**config.mk**
```make
export PLATFORM = ihp-sg13g2
export DESIGN_NAME = coin_dispense_ctrl
export DESIGN_NICKNAME = d
export VERILOG_FILES = /design/src/rtl/coin_dispense_ctrl.sv
export SDC_FILE = /design/constraint.sdc
export NUM_CORES = 1
export LEC_CHECK = 0
export ABC_AREA = 1
export BUFFER_PORTS_ARGS = -buffer_cell sg13g2_buf_2
export CORE_MARGIN = 18
export CORE_UTILIZATION = 56
export DETAILED_ROUTE_END_ITERATION = 10
export HOLD_SLACK_MARGIN = 0.12
export MAX_ROUTING_LAYER = Metal4
export PLACE_DENSITY_LB_ADDON = 0.3
export SLEW_MARGIN = 0
export SYNTH_ARGS = -nofsm -noshare
export SYNTH_HDL_FRONTEND = slang
export SYNTH_SLANG_ARGS = --single-unit
```
**constraint.sdc**
```tcl
create_clock -name clk -period 1.75 [get_ports clk]
set_input_delay 0.35 -clock clk [delete_from_list [all_inputs] [get_ports clk]]
set_output_delay 0.35 -clock clk [all_outputs]
set_load 0.05 [all_outputs]
```
**src/rtl/coin_dispense_ctrl.sv**
```systemverilog
// Coin payout sequencer: pays out a change amount by pulsing the quarter,
// dime and nickel ejector solenoids one coin at a time. Coins are chosen
// greedily from the tube inventory. A shortfall is flagged when the change
// cannot be made exactly.
module coin_dispense_ctrl #(
    parameter int PULSE_CYC = 4,
    parameter int GAP_CYC   = 2
) (
    input  logic       clk,
    input  logic       reset,
    input  logic       start,
    input  logic [7:0] amount,
    input  logic       load_inv,
    input  logic [7:0] inv_q,
    input  logic [7:0] inv_d,
    input  logic [7:0] inv_n,
    output logic       busy,
    output logic       done,
    output logic       short,
    output logic       relq,
    output logic       reld,
    output logic       reln,
    output logic [7:0] rem,
    output logic [7:0] cnt_q,
    output logic [7:0] cnt_d,
    output logic [7:0] cnt_n
);

    typedef enum logic [2:0] {IDLE, SELECT, PULSE, GAP, DONE} state_t;
    typedef enum logic [1:0] {COIN_NONE, COIN_Q, COIN_D, COIN_N} coin_t;

    localparam logic [7:0] PULSE_LAST = 8'(PULSE_CYC - 1);
    localparam logic [7:0] GAP_LAST   = 8'(GAP_CYC - 1);

    state_t     state;
    state_t     next_state;
    coin_t      coin;
    coin_t      pick;
    coin_t      active_coin;
    logic [7:0] timer;
    logic       busy_next;
    logic       done_next;
    logic       relq_next;
    logic       reld_next;
    logic       reln_next;

    // Greedy coin choice: largest coin that fits the remainder and is in stock
    always_comb begin
        pick = COIN_NONE;
        if (rem >= 8'd25 && cnt_q != 8'd0) begin
            pick = COIN_Q;
        end else if (rem >= 8'd10 && cnt_d != 8'd0) begin
            pick = COIN_D;
        end else if (rem >= 8'd5 && cnt_n != 8'd0) begin
            pick = COIN_N;
        end
    end

    // State register
    always_ff @(posedge clk or negedge reset) begin
        if (!reset) begin
            state <= IDLE;
        end else begin
            state <= next_state;
        end
    end

    // Next-state logic; load_inv wins over a simultaneous start
    always_comb begin
        next_state = state;
        case (state)
            IDLE:    if (!load_inv && start) next_state = SELECT;
            SELECT:  next_state = (pick != COIN_NONE) ? PULSE : DONE;
            PULSE:   if (timer == PULSE_LAST) next_state = GAP;
            GAP:     if (timer == GAP_LAST) next_state = SELECT;
            DONE:    next_state = IDLE;
            default: next_state = IDLE;
        endcase
    end

    // Cycle counter for pulse and gap widths, cleared on every state change
    always_ff @(posedge clk or negedge reset) begin
        if (!reset) begin
            timer <= 8'd0;
        end else if (next_state != state) begin
            timer <= 8'd0;
        end else if (state == PULSE || state == GAP) begin
            timer <= timer + 8'd1;
        end else begin
            timer <= 8'd0;
        end
    end

    // Inventory, remainder, selected coin and shortfall flag
    always_ff @(posedge clk or negedge reset) begin
        if (!reset) begin
            rem   <= 8'd0;
            cnt_q <= 8'd0;
            cnt_d <= 8'd0;
            cnt_n <= 8'd0;
            coin  <= COIN_NONE;
            short <= 1'b0;
        end else begin
            case (state)
                IDLE: begin
                    if (load_inv) begin
                        cnt_q <= inv_q;
                        cnt_d <= inv_d;
                        cnt_n <= inv_n;
                    end else if (start) begin
                        rem   <= amount;
                        short <= 1'b0;
                    end
                end
                SELECT: begin
                    coin <= pick;
                    case (pick)
                        COIN_Q: begin
                            rem   <= rem - 8'd25;
                            cnt_q <= cnt_q - 8'd1;
                        end
                        COIN_D: begin
                            rem   <= rem - 8'd10;
                            cnt_d <= cnt_d - 8'd1;
                        end
                        COIN_N: begin
                            rem   <= rem - 8'd5;
                            cnt_n <= cnt_n - 8'd1;
                        end
                        default: short <= (rem != 8'd0);
                    endcase
                end
                default: ;
            endcase
        end
    end

    // Output decode from the upcoming state so the registered outputs line up with it
    always_comb begin
        active_coin = (state == SELECT) ? pick : coin;
        busy_next   = (next_state == SELECT) || (next_state == PULSE) || (next_state == GAP);
        done_next   = (next_state == DONE);
        relq_next   = (next_state == PULSE) && (active_coin == COIN_Q);
        reld_next   = (next_state == PULSE) && (active_coin == COIN_D);
        reln_next   = (next_state == PULSE) && (active_coin == COIN_N);
    end

    // Output registers keep solenoid drives glitch-free; reset drops them at once
    always_ff @(posedge clk or negedge reset) begin
        if (!reset) begin
            busy <= 1'b0;
            done <= 1'b0;
            relq <= 1'b0;
            reld <= 1'b0;
            reln <= 1'b0;
        end else begin
            busy <= busy_next;
            done <= done_next;
            relq <= relq_next;
            reld <= reld_next;
            reln <= reln_next;
        end
    end

endmodule

```
; ---- Yosys cells after proc, flatten, opt, wreduce, memory -nomap -nowiden
; Index checks and enable logic that the tools add are counted.
[classes]
addsub = 7
magnitude_cmp = 3
n_eq_ne = 24
n_mux = 28
n_reduce_logical = 24
[ops]
columns = cell, n
row1 = 8-bit two-way mux, 10
row2 = 8-bit case mux with 2 select lines, 4
row3 = 8-bit nonzero test, 4
row4 = 8-bit case mux with 3 select lines, 1
row5 = 8-bit by 1-bit subtractor with 8-bit output (second input constant), 3
row6 = 3-bit by 2-bit equality test with 1-bit output (second input constant), 4
row7 = 3-bit two-way mux, 4
row8 = 3-bit case mux with 4 select lines, 1
row9 = 3-bit AND reduction, 3
row10 = 8-bit by 1-bit adder with 8-bit output (second input constant), 1
row11 = 2-bit equality test (second input constant), 4
row12 = 8-bit by 1-bit equality test with 1-bit output (second input constant), 1
row13 = 8-bit by 2-bit equality test with 1-bit output (second input constant), 1
row14 = 8-bit by 3-bit greater-or-equal comparator with 1-bit output (second input constant), 1
row15 = 8-bit by 4-bit greater-or-equal comparator with 1-bit output (second input constant), 1
row16 = 8-bit by 5-bit greater-or-equal comparator with 1-bit output (second input constant), 1
row17 = 2-bit two-way mux, 4
row18 = 2-bit != test (second input constant), 4
row19 = 4-bit AND reduction, 2
row20 = 8-bit by 3-bit subtractor with 8-bit output (second input constant), 1
row21 = 8-bit by 4-bit subtractor with 8-bit output (second input constant), 1
row22 = 8-bit by 5-bit subtractor with 8-bit output (second input constant), 1
row23 = 1-bit logical AND, 7
row24 = 3-bit by 1-bit equality test with 1-bit output (second input constant), 2
row25 = other kinds (12), 20
[word_totals]
ff_bits = 51
input_bits = 36
out_inout_bits = 38
wordCells = 99

; ---- Depth between registers and ports, before layout
; Gate-level depths: netlist of run 1.
[logic_depth]
word_depth = 11
ltp_mapped = 14
ltp_nobuf = 13

; ---- Worst setup path before layout of run 1
; OpenSTA, ideal clock, no wires.
[synth_path]
kind = register to register
startpoint = register cnt_q[0]
endpoint = register cnt_n[1]
setup_ns = 0.128
arrival_time_ns = 1.467
required_time_ns = 1.622
setup_slack_ns = 0.155
path_stages_with_launch = 12
n_path_buf = 2
period_less_slack_ns = 1.595
path_cell_list = dfrbpq_1 nor3_2 nand3_1 nor3_2 a21oi_2 inv_1 nand3_1 buf_4 nand2_1 nand2_2 buf_4 o21ai_1
[synth_between]
elab_chain_len = 6
[synth_lines]
columns = element, line
row1 = "start, declared", 24  ; output logic [7:0] cnt_q,
row2 = "start signal, assigned", 107  ; cnt_q <= inv_q;
row3 = "start signal, assigned", 120  ; cnt_q <= cnt_q - 8'd1;
row4 = 8-bit nonzero test, 50  ; if (rem >= 8'd25 && cnt_q != 8'd0) begin
row5 = 1-bit logical AND, 50
row6 = 2-bit two-way mux, 50
row7 = 2-bit equality test, 117  ; case (pick)
row8 = 2-bit by 1-bit != test with 1-bit output (no source line), -
row9 = 3-bit AND reduction (no source line), -
row10 = "end signal, assigned", 109  ; cnt_n <= inv_n;
row11 = "end signal, assigned", 128  ; cnt_n <= cnt_n - 8'd1;
row12 = "end, declared", 26  ; output logic [7:0] cnt_n
; Every way passes these cells.
; A chain may end at the register's enable or synchronous reset.

; ---- Final worst setup path of run 1
[layout_path]
startpoint = register cnt_d[0]
endpoint = register rem[3]
[layout_between]
elab_chain_len = 7
elab_cells_between_ends = 11
classes_between = eq/ne: 4 / mux: 4 / reduce/logical: 3
[layout_lines]
columns = element, line
row1 = "start, declared", 25  ; output logic [7:0] cnt_d,
row2 = "start signal, assigned", 108  ; cnt_d <= inv_d;
row3 = "start signal, assigned", 124  ; cnt_d <= cnt_d - 8'd1;
row4 = 8-bit nonzero test *, 52  ; end else if (rem >= 8'd10 && cnt_d != 8'd0) begin
row5 = 1-bit logical AND *, 52
row6 = 2-bit two-way mux *, 52
row7 = 2-bit two-way mux *, 50
row8 = 2-bit equality test or 2-bit by 1-bit equality test with 1-bit output (tied branches), 117
row9 = 8-bit case mux with 3 select lines or 4-bit by 1-bit != test with 1-bit output (tied branches), -
row10 = 8-bit case mux with 2 select lines or 4-bit AND reduction (tied branches), -
row11 = "end signal, assigned", 111  ; rem <= amount;
row12 = "end signal, assigned", 119  ; rem <= rem - 8'd25;
row13 = "end signal, assigned", 123  ; rem <= rem - 8'd10;
row14 = "end, declared", 23  ; output logic [7:0] rem,
; Mark *: on every way between the ends. The rest lies on a longest branch, timed or not.

==> impl_metrics.ini, run 1 <==
[status]
status = finished clean

[clock_tree]
cts_tree = done
clk_latency_ns = 0.24
htree_levels = 3
clock-root-buffer = buf_4
path_clk_slew_ns = 0.05
ctsLongestPathBuffers = 2
cts-buffers-inserted = 9
cts_sinks = 50

[finish]
drive_gt1_share_pct = 19.44
final_area_mm2 = 0.006594
stdcell_count = 535
fillCellCount = 539
nets = 567
synthToLayoutAreaGrowth_pct = 17.34
diodes = 0

[floorplan]
core_area_mm2 = 0.009812
row_count = 26
ioPinCount = 74
die_x_um = 136.2
n_tap_cell = 0
die_h_um = 136.2
initial_core_util_pct = 57.27
dieArea_mm2 = 0.01854

[routing]
dr_total_vias = 3071
firstDrtPassIters = 4
wl_metal3_um = 4637
postRouteWirelength_um = 11360
drt_iter0_markers = 223
ant_nets = 0
wire_per_inst_um = 21.23
metal4WireLength_um = 438
drc = 0
drt-metal2-wl_um = 6284
viasPerCell = 5.740

[sta]
drv_fanout = 0
finalWorstSetupSlack_ns = 0.1494
hold_slack_ns = 0.3017
finalHoldViolations = 0
setup_viol = 0
drv_slew = 0
fmax_mhz = 624.8
finalCriticalPeriod_ns = 1.601
max_slew_margin_pct = 91.45
layout_worst_path_cycle_share_pct = 91.47
finClkSkew_ns = 0.006832
tightestPinTransition_ns = 0.2144

[logic_synthesis]
synthMuxAreaShare_pct = 0.6458
avgSynthCellArea_um2 = 13.25
synth_most_common_cell = nand2_1
yosys_warnings = 1
synth_flop_cell = dfrbpq_1
ys_seq_area_share_pct = 43.59
netlist_area_mm2 = 0.005619
yosysUniqueCellTypes = 28
synthSimpleGateAreaFrac_pct = 32.61
ys_seq_elements = 50
synth_compound_area_share_pct = 12.82
synth_top_cell_area_share_pct = 43.59
synthXorXnorAreaFrac_pct = 3.617
synth_comb_area_leader = simple AND/OR/NAND/NOR gates
synth_common_cells = nand2_1 (95), dfrbpq_1 (50), nor2_1 (50), o21ai_1 (44), inv_1 (42)
synthTopCellsByArea = dfrbpq_1 (44%), nand2_1 (12%), o21ai_1 (7.1%)
syn_nets = 460
synth_area_leader_cell = dfrbpq_1
syn_inst = 424

[global_routing]
grt_max_degree = 9
grt_pass1_vias = 3028
antenna_found_initial = 0
grt-ovfl-total = 0
use_metal4_pct = 0.1277
grtUsagemetal3_pct = 12.31
use_metal2_pct = 23.33
grt_pass1_wl_um = 18190
grt_usage_pct = 11.96
grt-busiest-layer = Metal2

[worst_setup_path]
rrSetupSlack_ns = 0.15
worstSetupPathType = reg -> reg
cp-startpoint = cnt_d[0]
rr_endpoint = rem[3]
cp-endpoint = rem[3]
end_kind = flip-flop
cpMostUsedCell = nand3_1
critPathMaxStageDelay_ns = 0.24
r2r_start = cnt_d[0]
cp_cell_sequence = nor2_2, nand3_1, nor3_2, nand3_1, nand2_2, nand3_1, buf_1, nand3_1, nand2_2, buf_1, buf_1, nand2_1, nand2_1
critPathMaxFanout = 7
worstPathRequired_ns = 1.88
path_buf_inv = 3
crit_family = simple AND/OR/NAND/NOR gates
cp.depth = 13
cp.arrival_ns = 1.73
cp-start-kind = flip-flop
cpMaxStageDelayCell = dfrbpq_1
worstRegToRegCells = 13

[place]
place_area_mm2 = 0.006389
place_ws_ns = 0.1355
place_hpwl_um = 9158
placedCellCount = 516
gp_congestion = 0.5859
portBuffers = 73

[worst_hold_path]
worstHoldStart = timer[0]
hold_path.class = reg -> reg

[power_and_ir_drop]
cellPowerDensity_mw_per_mm2 = 827.4
p_total_uw = 5456
ir_worst_vdd_mv = 15.00
power.leakage_uw = 0.2266

[run]
drv_cap = 0
-- how the worst min path moves through the flow --
stage               cells after the start  endpoint
finish                                  1  timer[0]
detailed placement                      1  timer[0]
CTS                                     1  timer[0]
floorplan                               1  timer[0]
global route                            3  cnt_n[7]
global placement                        1  timer[0]
-- repair_timing --
item,in CTS,in global routing
hold buffers,0,0
setup endpoints to repair,0,23
setup buffers,0,4
endpoints found under the hold margin,0,0
resized for setup,0,5
-- per-stage QoR --
step | util (%) | TNS, ns
2_1_floorplan | - | 0
3_3_place_gp | 65.11 | 0
3_5_place_dp | 65.11 | 0
4_1_cts | 66.77 | 0
5_1_grt | 67.20 | -0.004925
6_report | 67.20 | 0
-- power by group --
group	switching (uW)	internal [uW]
Clock	259	200
Combinational	1670	842
Sequential	306	2180
Total	2240	3220
-- routing by layer --
layer / up-vias / part of all wire [%]
Metal1: 1630 / -
Metal2: 1349 / 55
Metal3: 92 / 41
Metal4: 0 / 3.9
Metal5: - / 0
-- final cells by class --
cell class	count	area, um2	area share (%)
timing repair buffer	111	952.6	14.45
multi-input combinational	317	2800	42.46
clock inverter	6	32.66	0.4953
sequential	50	2449	37.15
inverter	42	228.6	3.467
clock buffer	9	130.6	1.981
-- cells by family after synthesis --
kind of cell    count (synthesis)
compound gates                 77
xor+xnor                       14
buf+inv                        57
flops                          50
mux                             2
simple gates                  224
-- flip-flops by register name, indices dropped and copies added (netlist names) --
name,flops
state,2
relq,1
coin,2
cnt_n,8
short,1
reln,1
rem,8
reld,1
busy,1
cnt_q,8
timer,8
done,1
cnt_d,8
-- cells in the final DEF (no fill, tap or decap), types with 2 or more instances in the layout --
| cell | instances |
|---|---|
| a21o_1 | 2 |
| a21oi_1 | 25 |
| a22oi_1 | 5 |
| and2_1 | 3 |
| buf_1 | 33 |
| buf_2 | 77 |
| buf_4 | 10 |
| dfrbpq_1 | 50 |
| inv_1 | 48 |
| mux2_1 | 2 |
| nand2_1 | 95 |
| nand2_2 | 4 |
| nand2b_1 | 6 |
| nand3_1 | 28 |
| nor2_1 | 49 |
| nor2_2 | 5 |
| nor2b_1 | 9 |
| nor2b_2 | 2 |
| nor3_1 | 15 |
| nor3_2 | 5 |
| o21ai_1 | 44 |
| xnor2_1 | 13 |
Power figures use the tool's default switching activity.
==> inputs of run 2 (changes only) <==
- SETUP_SLACK_MARGIN: not set -> 0.4
==> impl_metrics.ini, run 2 (synthesized netlist as in run 1, its figures left out) <==
[floorplan]
row_count = 26
n_tap_cell = 0
core_area_mm2 = 0.009812
die_h_um = 136.2
ioPinCount = 74
dieArea_mm2 = 0.01854
initial_core_util_pct = 57.27
die_x_um = 136.2

[finish]
layout_commonest_cell = buf_2
drive_gt1_share_pct = 29.82
final_core_util_pct = 76.39
fillCellCount = 416
final_cell_mix = buf_2 (88), buf_1 (84), nand2_1 (77), inv_1 (44), o21ai_1 (44)
nets = 638
diodes = 0
synthToLayoutAreaGrowth_pct = 33.39

[place]
gp_congestion = 0.5858
place_hpwl_um = 9125
portBuffers = 73
place_ws_ns = 0.07131

[clock_tree]
clk_latency_ns = 0.23
cts_tree = done
ctsLongestPathBuffers = 2
cts_sinks = 50
cts-buffers-inserted = 9
htree_levels = 3
clock-root-buffer = buf_4
path_clk_slew_ns = 0.05
hold_buffers = 0

[power_and_ir_drop]
power.leakage_uw = 0.1996
cellPowerDensity_mw_per_mm2 = 812.2
ir_worst_vdd_mv = 9.958

[global_routing]
grt_max_degree = 9
grt_usage_pct = 13.14
antenna_found_initial = 0
grt-ovfl-total = 0
grt_pass1_vias = 3271
grt_pass1_wl_um = 19950

[worst_setup_path]
worstRegToRegCells = 15
worstPathRequired_ns = 1.86
critPathMaxStageDelay_ns = 0.19
path_buf_inv = 9
end_kind = flip-flop
critPathMaxFanout = 2
cpMaxStageDelayCell = dfrbpq_2
crit_family = buffers and inverters
r2r_start = cnt_q[0]
rr_endpoint = cnt_q[6]
worstSetupPathType = reg -> reg
cp_cell_sequence = nor3_2, nand3_1, buf_1, buf_2, buf_2, buf_2, buf_1, buf_1, buf_2, buf_1, buf_2, o21ai_1, nand2_1, nand2_2, o21ai_1
rrSetupSlack_ns = 0.15
cp-start-kind = flip-flop
cpMostUsedCell = buf_2
cp.arrival_ns = 1.71

[run]
drv_cap = 0

[sta]
drv_slew = 0
drv_fanout = 0
tightestPinTransition_ns = 0.2414
layout_worst_path_cycle_share_pct = 91.21
fmax_mhz = 626.5
max_slew_margin_pct = 90.37
setup_viol = 0
fin_tns_setup_ns = 0
finalHoldViolations = 0
finalCriticalPeriod_ns = 1.596
finalWorstSetupSlack_ns = 0.1539
rsz0062_at_grt = true
finClkSkew_ns = 0.007954

[routing]
drc = 0
wire_per_inst_um = 22.99
ant_nets = 0
postRouteWirelength_um = 13950
firstDrtPassIters = 5
viasPerCell = 5.895
drt_iter0_markers = 359
dr_total_vias = 3578

[worst_hold_path]
min_to = short
hold_depth = 2
worstHoldStart = short
hold_path.class = reg -> reg

[status]
status = finished clean
-- run 2: cell count changes in the layout (fill, tap and decap cells not counted), sizes merged --
cell / before / now
buf: 120 / 192
-- run 2: layout make-up --
class	count	area, um2	area share [%]
clock buffer	10	137.9	1.840
clock inverter	6	32.66	0.4357
inverter	42	235.9	3.147
multi-input combinational	317	2961	39.51
sequential	50	2477	33.04
timing repair buffer	182	1651	22.03
-- run 2: report_power, final --
group / internal [uW] / total (uW) / switching (uW)
logic: 1150 / 3140 / 1990
registers: 2210 / 2480 / 277
clock network: 207 / 469 / 262
-- run 2: worst min-delay path: stages, from the launching register on --
cell      delay, ns
dfrbpq_1       0.19
nand2_2        0.04
o21ai_1        0.04
-- run 2: metal layers --
| metal | global-route usage (%) | routed length, um | vias to the layer above | part of all wire, % |
|---|---|---|---|---|
| Metal1 | - | - | 1769 | - |
| Metal3 | 12.96 | 5182 | 204 | 37 |
| Metal5 | - | 0 | - | 0 |
| Metal2 | 25.98 | 7609 | 1605 | 55 |
| Metal4 | 0.5365 | 1160 | 0 | 8.3 |
-- run 2: worst max-delay path by stage --
stage	from	endpoint	slack (ns)	cells past startpoint
6_report	cnt_q[0]	cnt_q[6]	0.15	15
4_1_cts	cnt_d[1]	reln	0.33	12
3_3_place_gp	rem[1]	cnt_d[4]	0.12	12
3_5_place_dp	cnt_q[1]	cnt_d[4]	0.07	10
2_1_floorplan	cnt_d[0]	rem[5]	0.24	13
5_1_grt	cnt_d[1]	rem[4]	0.02	13
-- run 2: what timing repair did --
| item | CTS | global route |
|---|---|---|
| setup buffers | 56 | 19 |
| pin swaps | 25 | 31 |
| endpoints found under the setup margin | 43 | 42 |
| gates resized for setup | 27 | 43 |
-- run 2: through the flow --
stage                     cells  hold WS [ns]  instance area, um2  power, uW
after global routing        607        0.3212                7495       6430
after floorplan             424        0.2556                5685       4366
final                       607        0.2963                7495       6087
after global placement      516        0.2751                6439       4958
after CTS                   588        0.2994                7136       5753
after detailed placement    516        0.2843                6439       5039
==> inputs of run 3 (changes only) <==
- CORE_ASPECT_RATIO: not set -> 0.5
- HOLD_SLACK_MARGIN: 0.12 -> 0.1
==> impl_metrics.ini, run 3 (synthesized netlist as in run 1, its figures left out) <==
[status]
status = finished clean

[routing]
wire_per_inst_um = 21.83
viasPerCell = 5.539
postRouteWirelength_um = 13080
ant_nets = 0
drc = 0
drt_iter0_markers = 223
dr_total_vias = 3318
firstDrtPassIters = 4

[sta]
tightestPinTransition_ns = 0.2230
rsz0062_at_grt = true
drv_fanout = 0
finClkSkew_ns = 0.004028
setup_viol = 0
fin_tns_setup_ns = 0
max_slew_margin_pct = 91.11
finalCriticalPeriod_ns = 1.614
drv_slew = 0
layout_worst_path_cycle_share_pct = 92.25
fmax_mhz = 619.4
hold_slack_ns = 0.2859
finalHoldViolations = 0

[floorplan]
die_h_um = 106.8
ioPinCount = 74
dieArea_mm2 = 0.01898
initial_core_util_pct = 58.52
n_tap_cell = 0
die_x_um = 177.7
row_count = 18
core_area_mm2 = 0.009602

[power_and_ir_drop]
pwr-share-seq_pct = 40.7
power.leakage_uw = 0.1836
swShare_pct = 39.88
p_int_uw = 3678
ir_worst_vdd_mv = 11.29
combPwrFrac_pct = 48.0
pwr-share-clk_pct = 11.3
switchingPower_uw = 2440
p_total_uw = 6118
cellPowerDensity_mw_per_mm2 = 822.2

[finish]
drive_gt1_share_pct = 28.55
stdcell_count = 599
diodes = 0
layout_commonest_cell = buf_2
nets = 630
final_area_mm2 = 0.007441
final_cell_mix = buf_2 (89), nand2_1 (84), buf_1 (77), inv_1 (45), o21ai_1 (44)
synthToLayoutAreaGrowth_pct = 32.42

[global_routing]
antenna_found_initial = 0
grt_pass1_wl_um = 19610
grt_pass1_vias = 3202
grt_usage_pct = 12.58
grt-ovfl-total = 0
grt_max_degree = 9

[clock_tree]
cts-buffers-inserted = 9
clk_latency_ns = 0.18
clock-root-buffer = buf_8
hold_buffers = 0
ctsLongestPathBuffers = 2
path_clk_slew_ns = 0.03
htree_levels = 3
cts_tree = done
cts_sinks = 50

[worst_setup_path]
rrSetupSlack_ns = 0.14
cp-start-kind = flip-flop
worstPathRequired_ns = 1.81
critPathMaxFanout = 2
worstSetupPathType = reg -> reg
cp.arrival_ns = 1.67
end_kind = flip-flop

[place]
gp_congestion = 0.5832
place_hpwl_um = 9034
placedCellCount = 516
portBuffers = 73
place_area_mm2 = 0.006437

[worst_hold_path]
hold_path.class = reg -> reg

[run]
drv_cap = 0
[run 3: through the flow]
stage | setup WS (ns) | util (%)
2_1_floorplan | 0.2393 | -
3_3_place_gp | 0.2098 | 67.04
3_5_place_dp | 0.1172 | 67.04
4_1_cts | 0.3262 | 74.32
5_1_grt | 0.06452 | 77.49
6_report | 0.1356 | 77.49
[run 3: final cells by class]
class,count,area (um2)
multi-input cells,317,2918
flip-flops and latches,50,2477
fillers,422,2161
repair buffers,174,1553
inverters,42,241.3
clock buffers,10,219.5
clock inverters,6,32.66
[run 3: path summary, 6_finish.rpt]
kind	from	endpoint	cells after the start
worst max-delay path	cnt_q[0]	cnt_q[6]	15
worst min-delay path	timer[0]	timer[0]	1
worst max register to register	cnt_q[0]	cnt_q[6]	15
worst min register to register	timer[0]	timer[0]	1
max in group asynchronous	reset	cnt_n[6]	3
min in group asynchronous	reset	rem[4]	1
[run 3: power by group through the flow]
stage / logic (uW) / clock network, uW / registers [uW]
floorplan: 1280 / 0 / 3080
global placement: 2470 / 0 / 2510
detailed placement: 2500 / 0 / 2530
CTS: 2740 / 700 / 2490
global route: 3190 / 736 / 2530
finish: 2940 / 692 / 2490
[run 3: per-layer routing]
layer   up-vias  GRT usage, %  wire length (um)
Metal5        -             -                 0
Metal4        0        0.3263               431
Metal3       83         13.19              5270
Metal2     1465         24.00              7376
Metal1     1770             -                 -
[run 3: critical path, cell delays in order, from the launching register on]
cell,delay [ns]
dfrbpq_2,0.19
nor3_2,0.12
nand3_1,0.19
buf_1,0.11
buf_1,0.08
buf_1,0.08
buf_1,0.08
buf_1,0.08
buf_1,0.07
buf_1,0.06
buf_1,0.06
buf_2,0.09
o21ai_1,0.09
nand2_1,0.09
nand2_1,0.06
o21ai_1,0.05
[run 3: what timing repair did]
item,CTS,global route
endpoints found under the hold margin,0,0
pin swaps,20,27
setup buffers,41,26
gates resized for setup,31,27
setup endpoints to repair,42,41
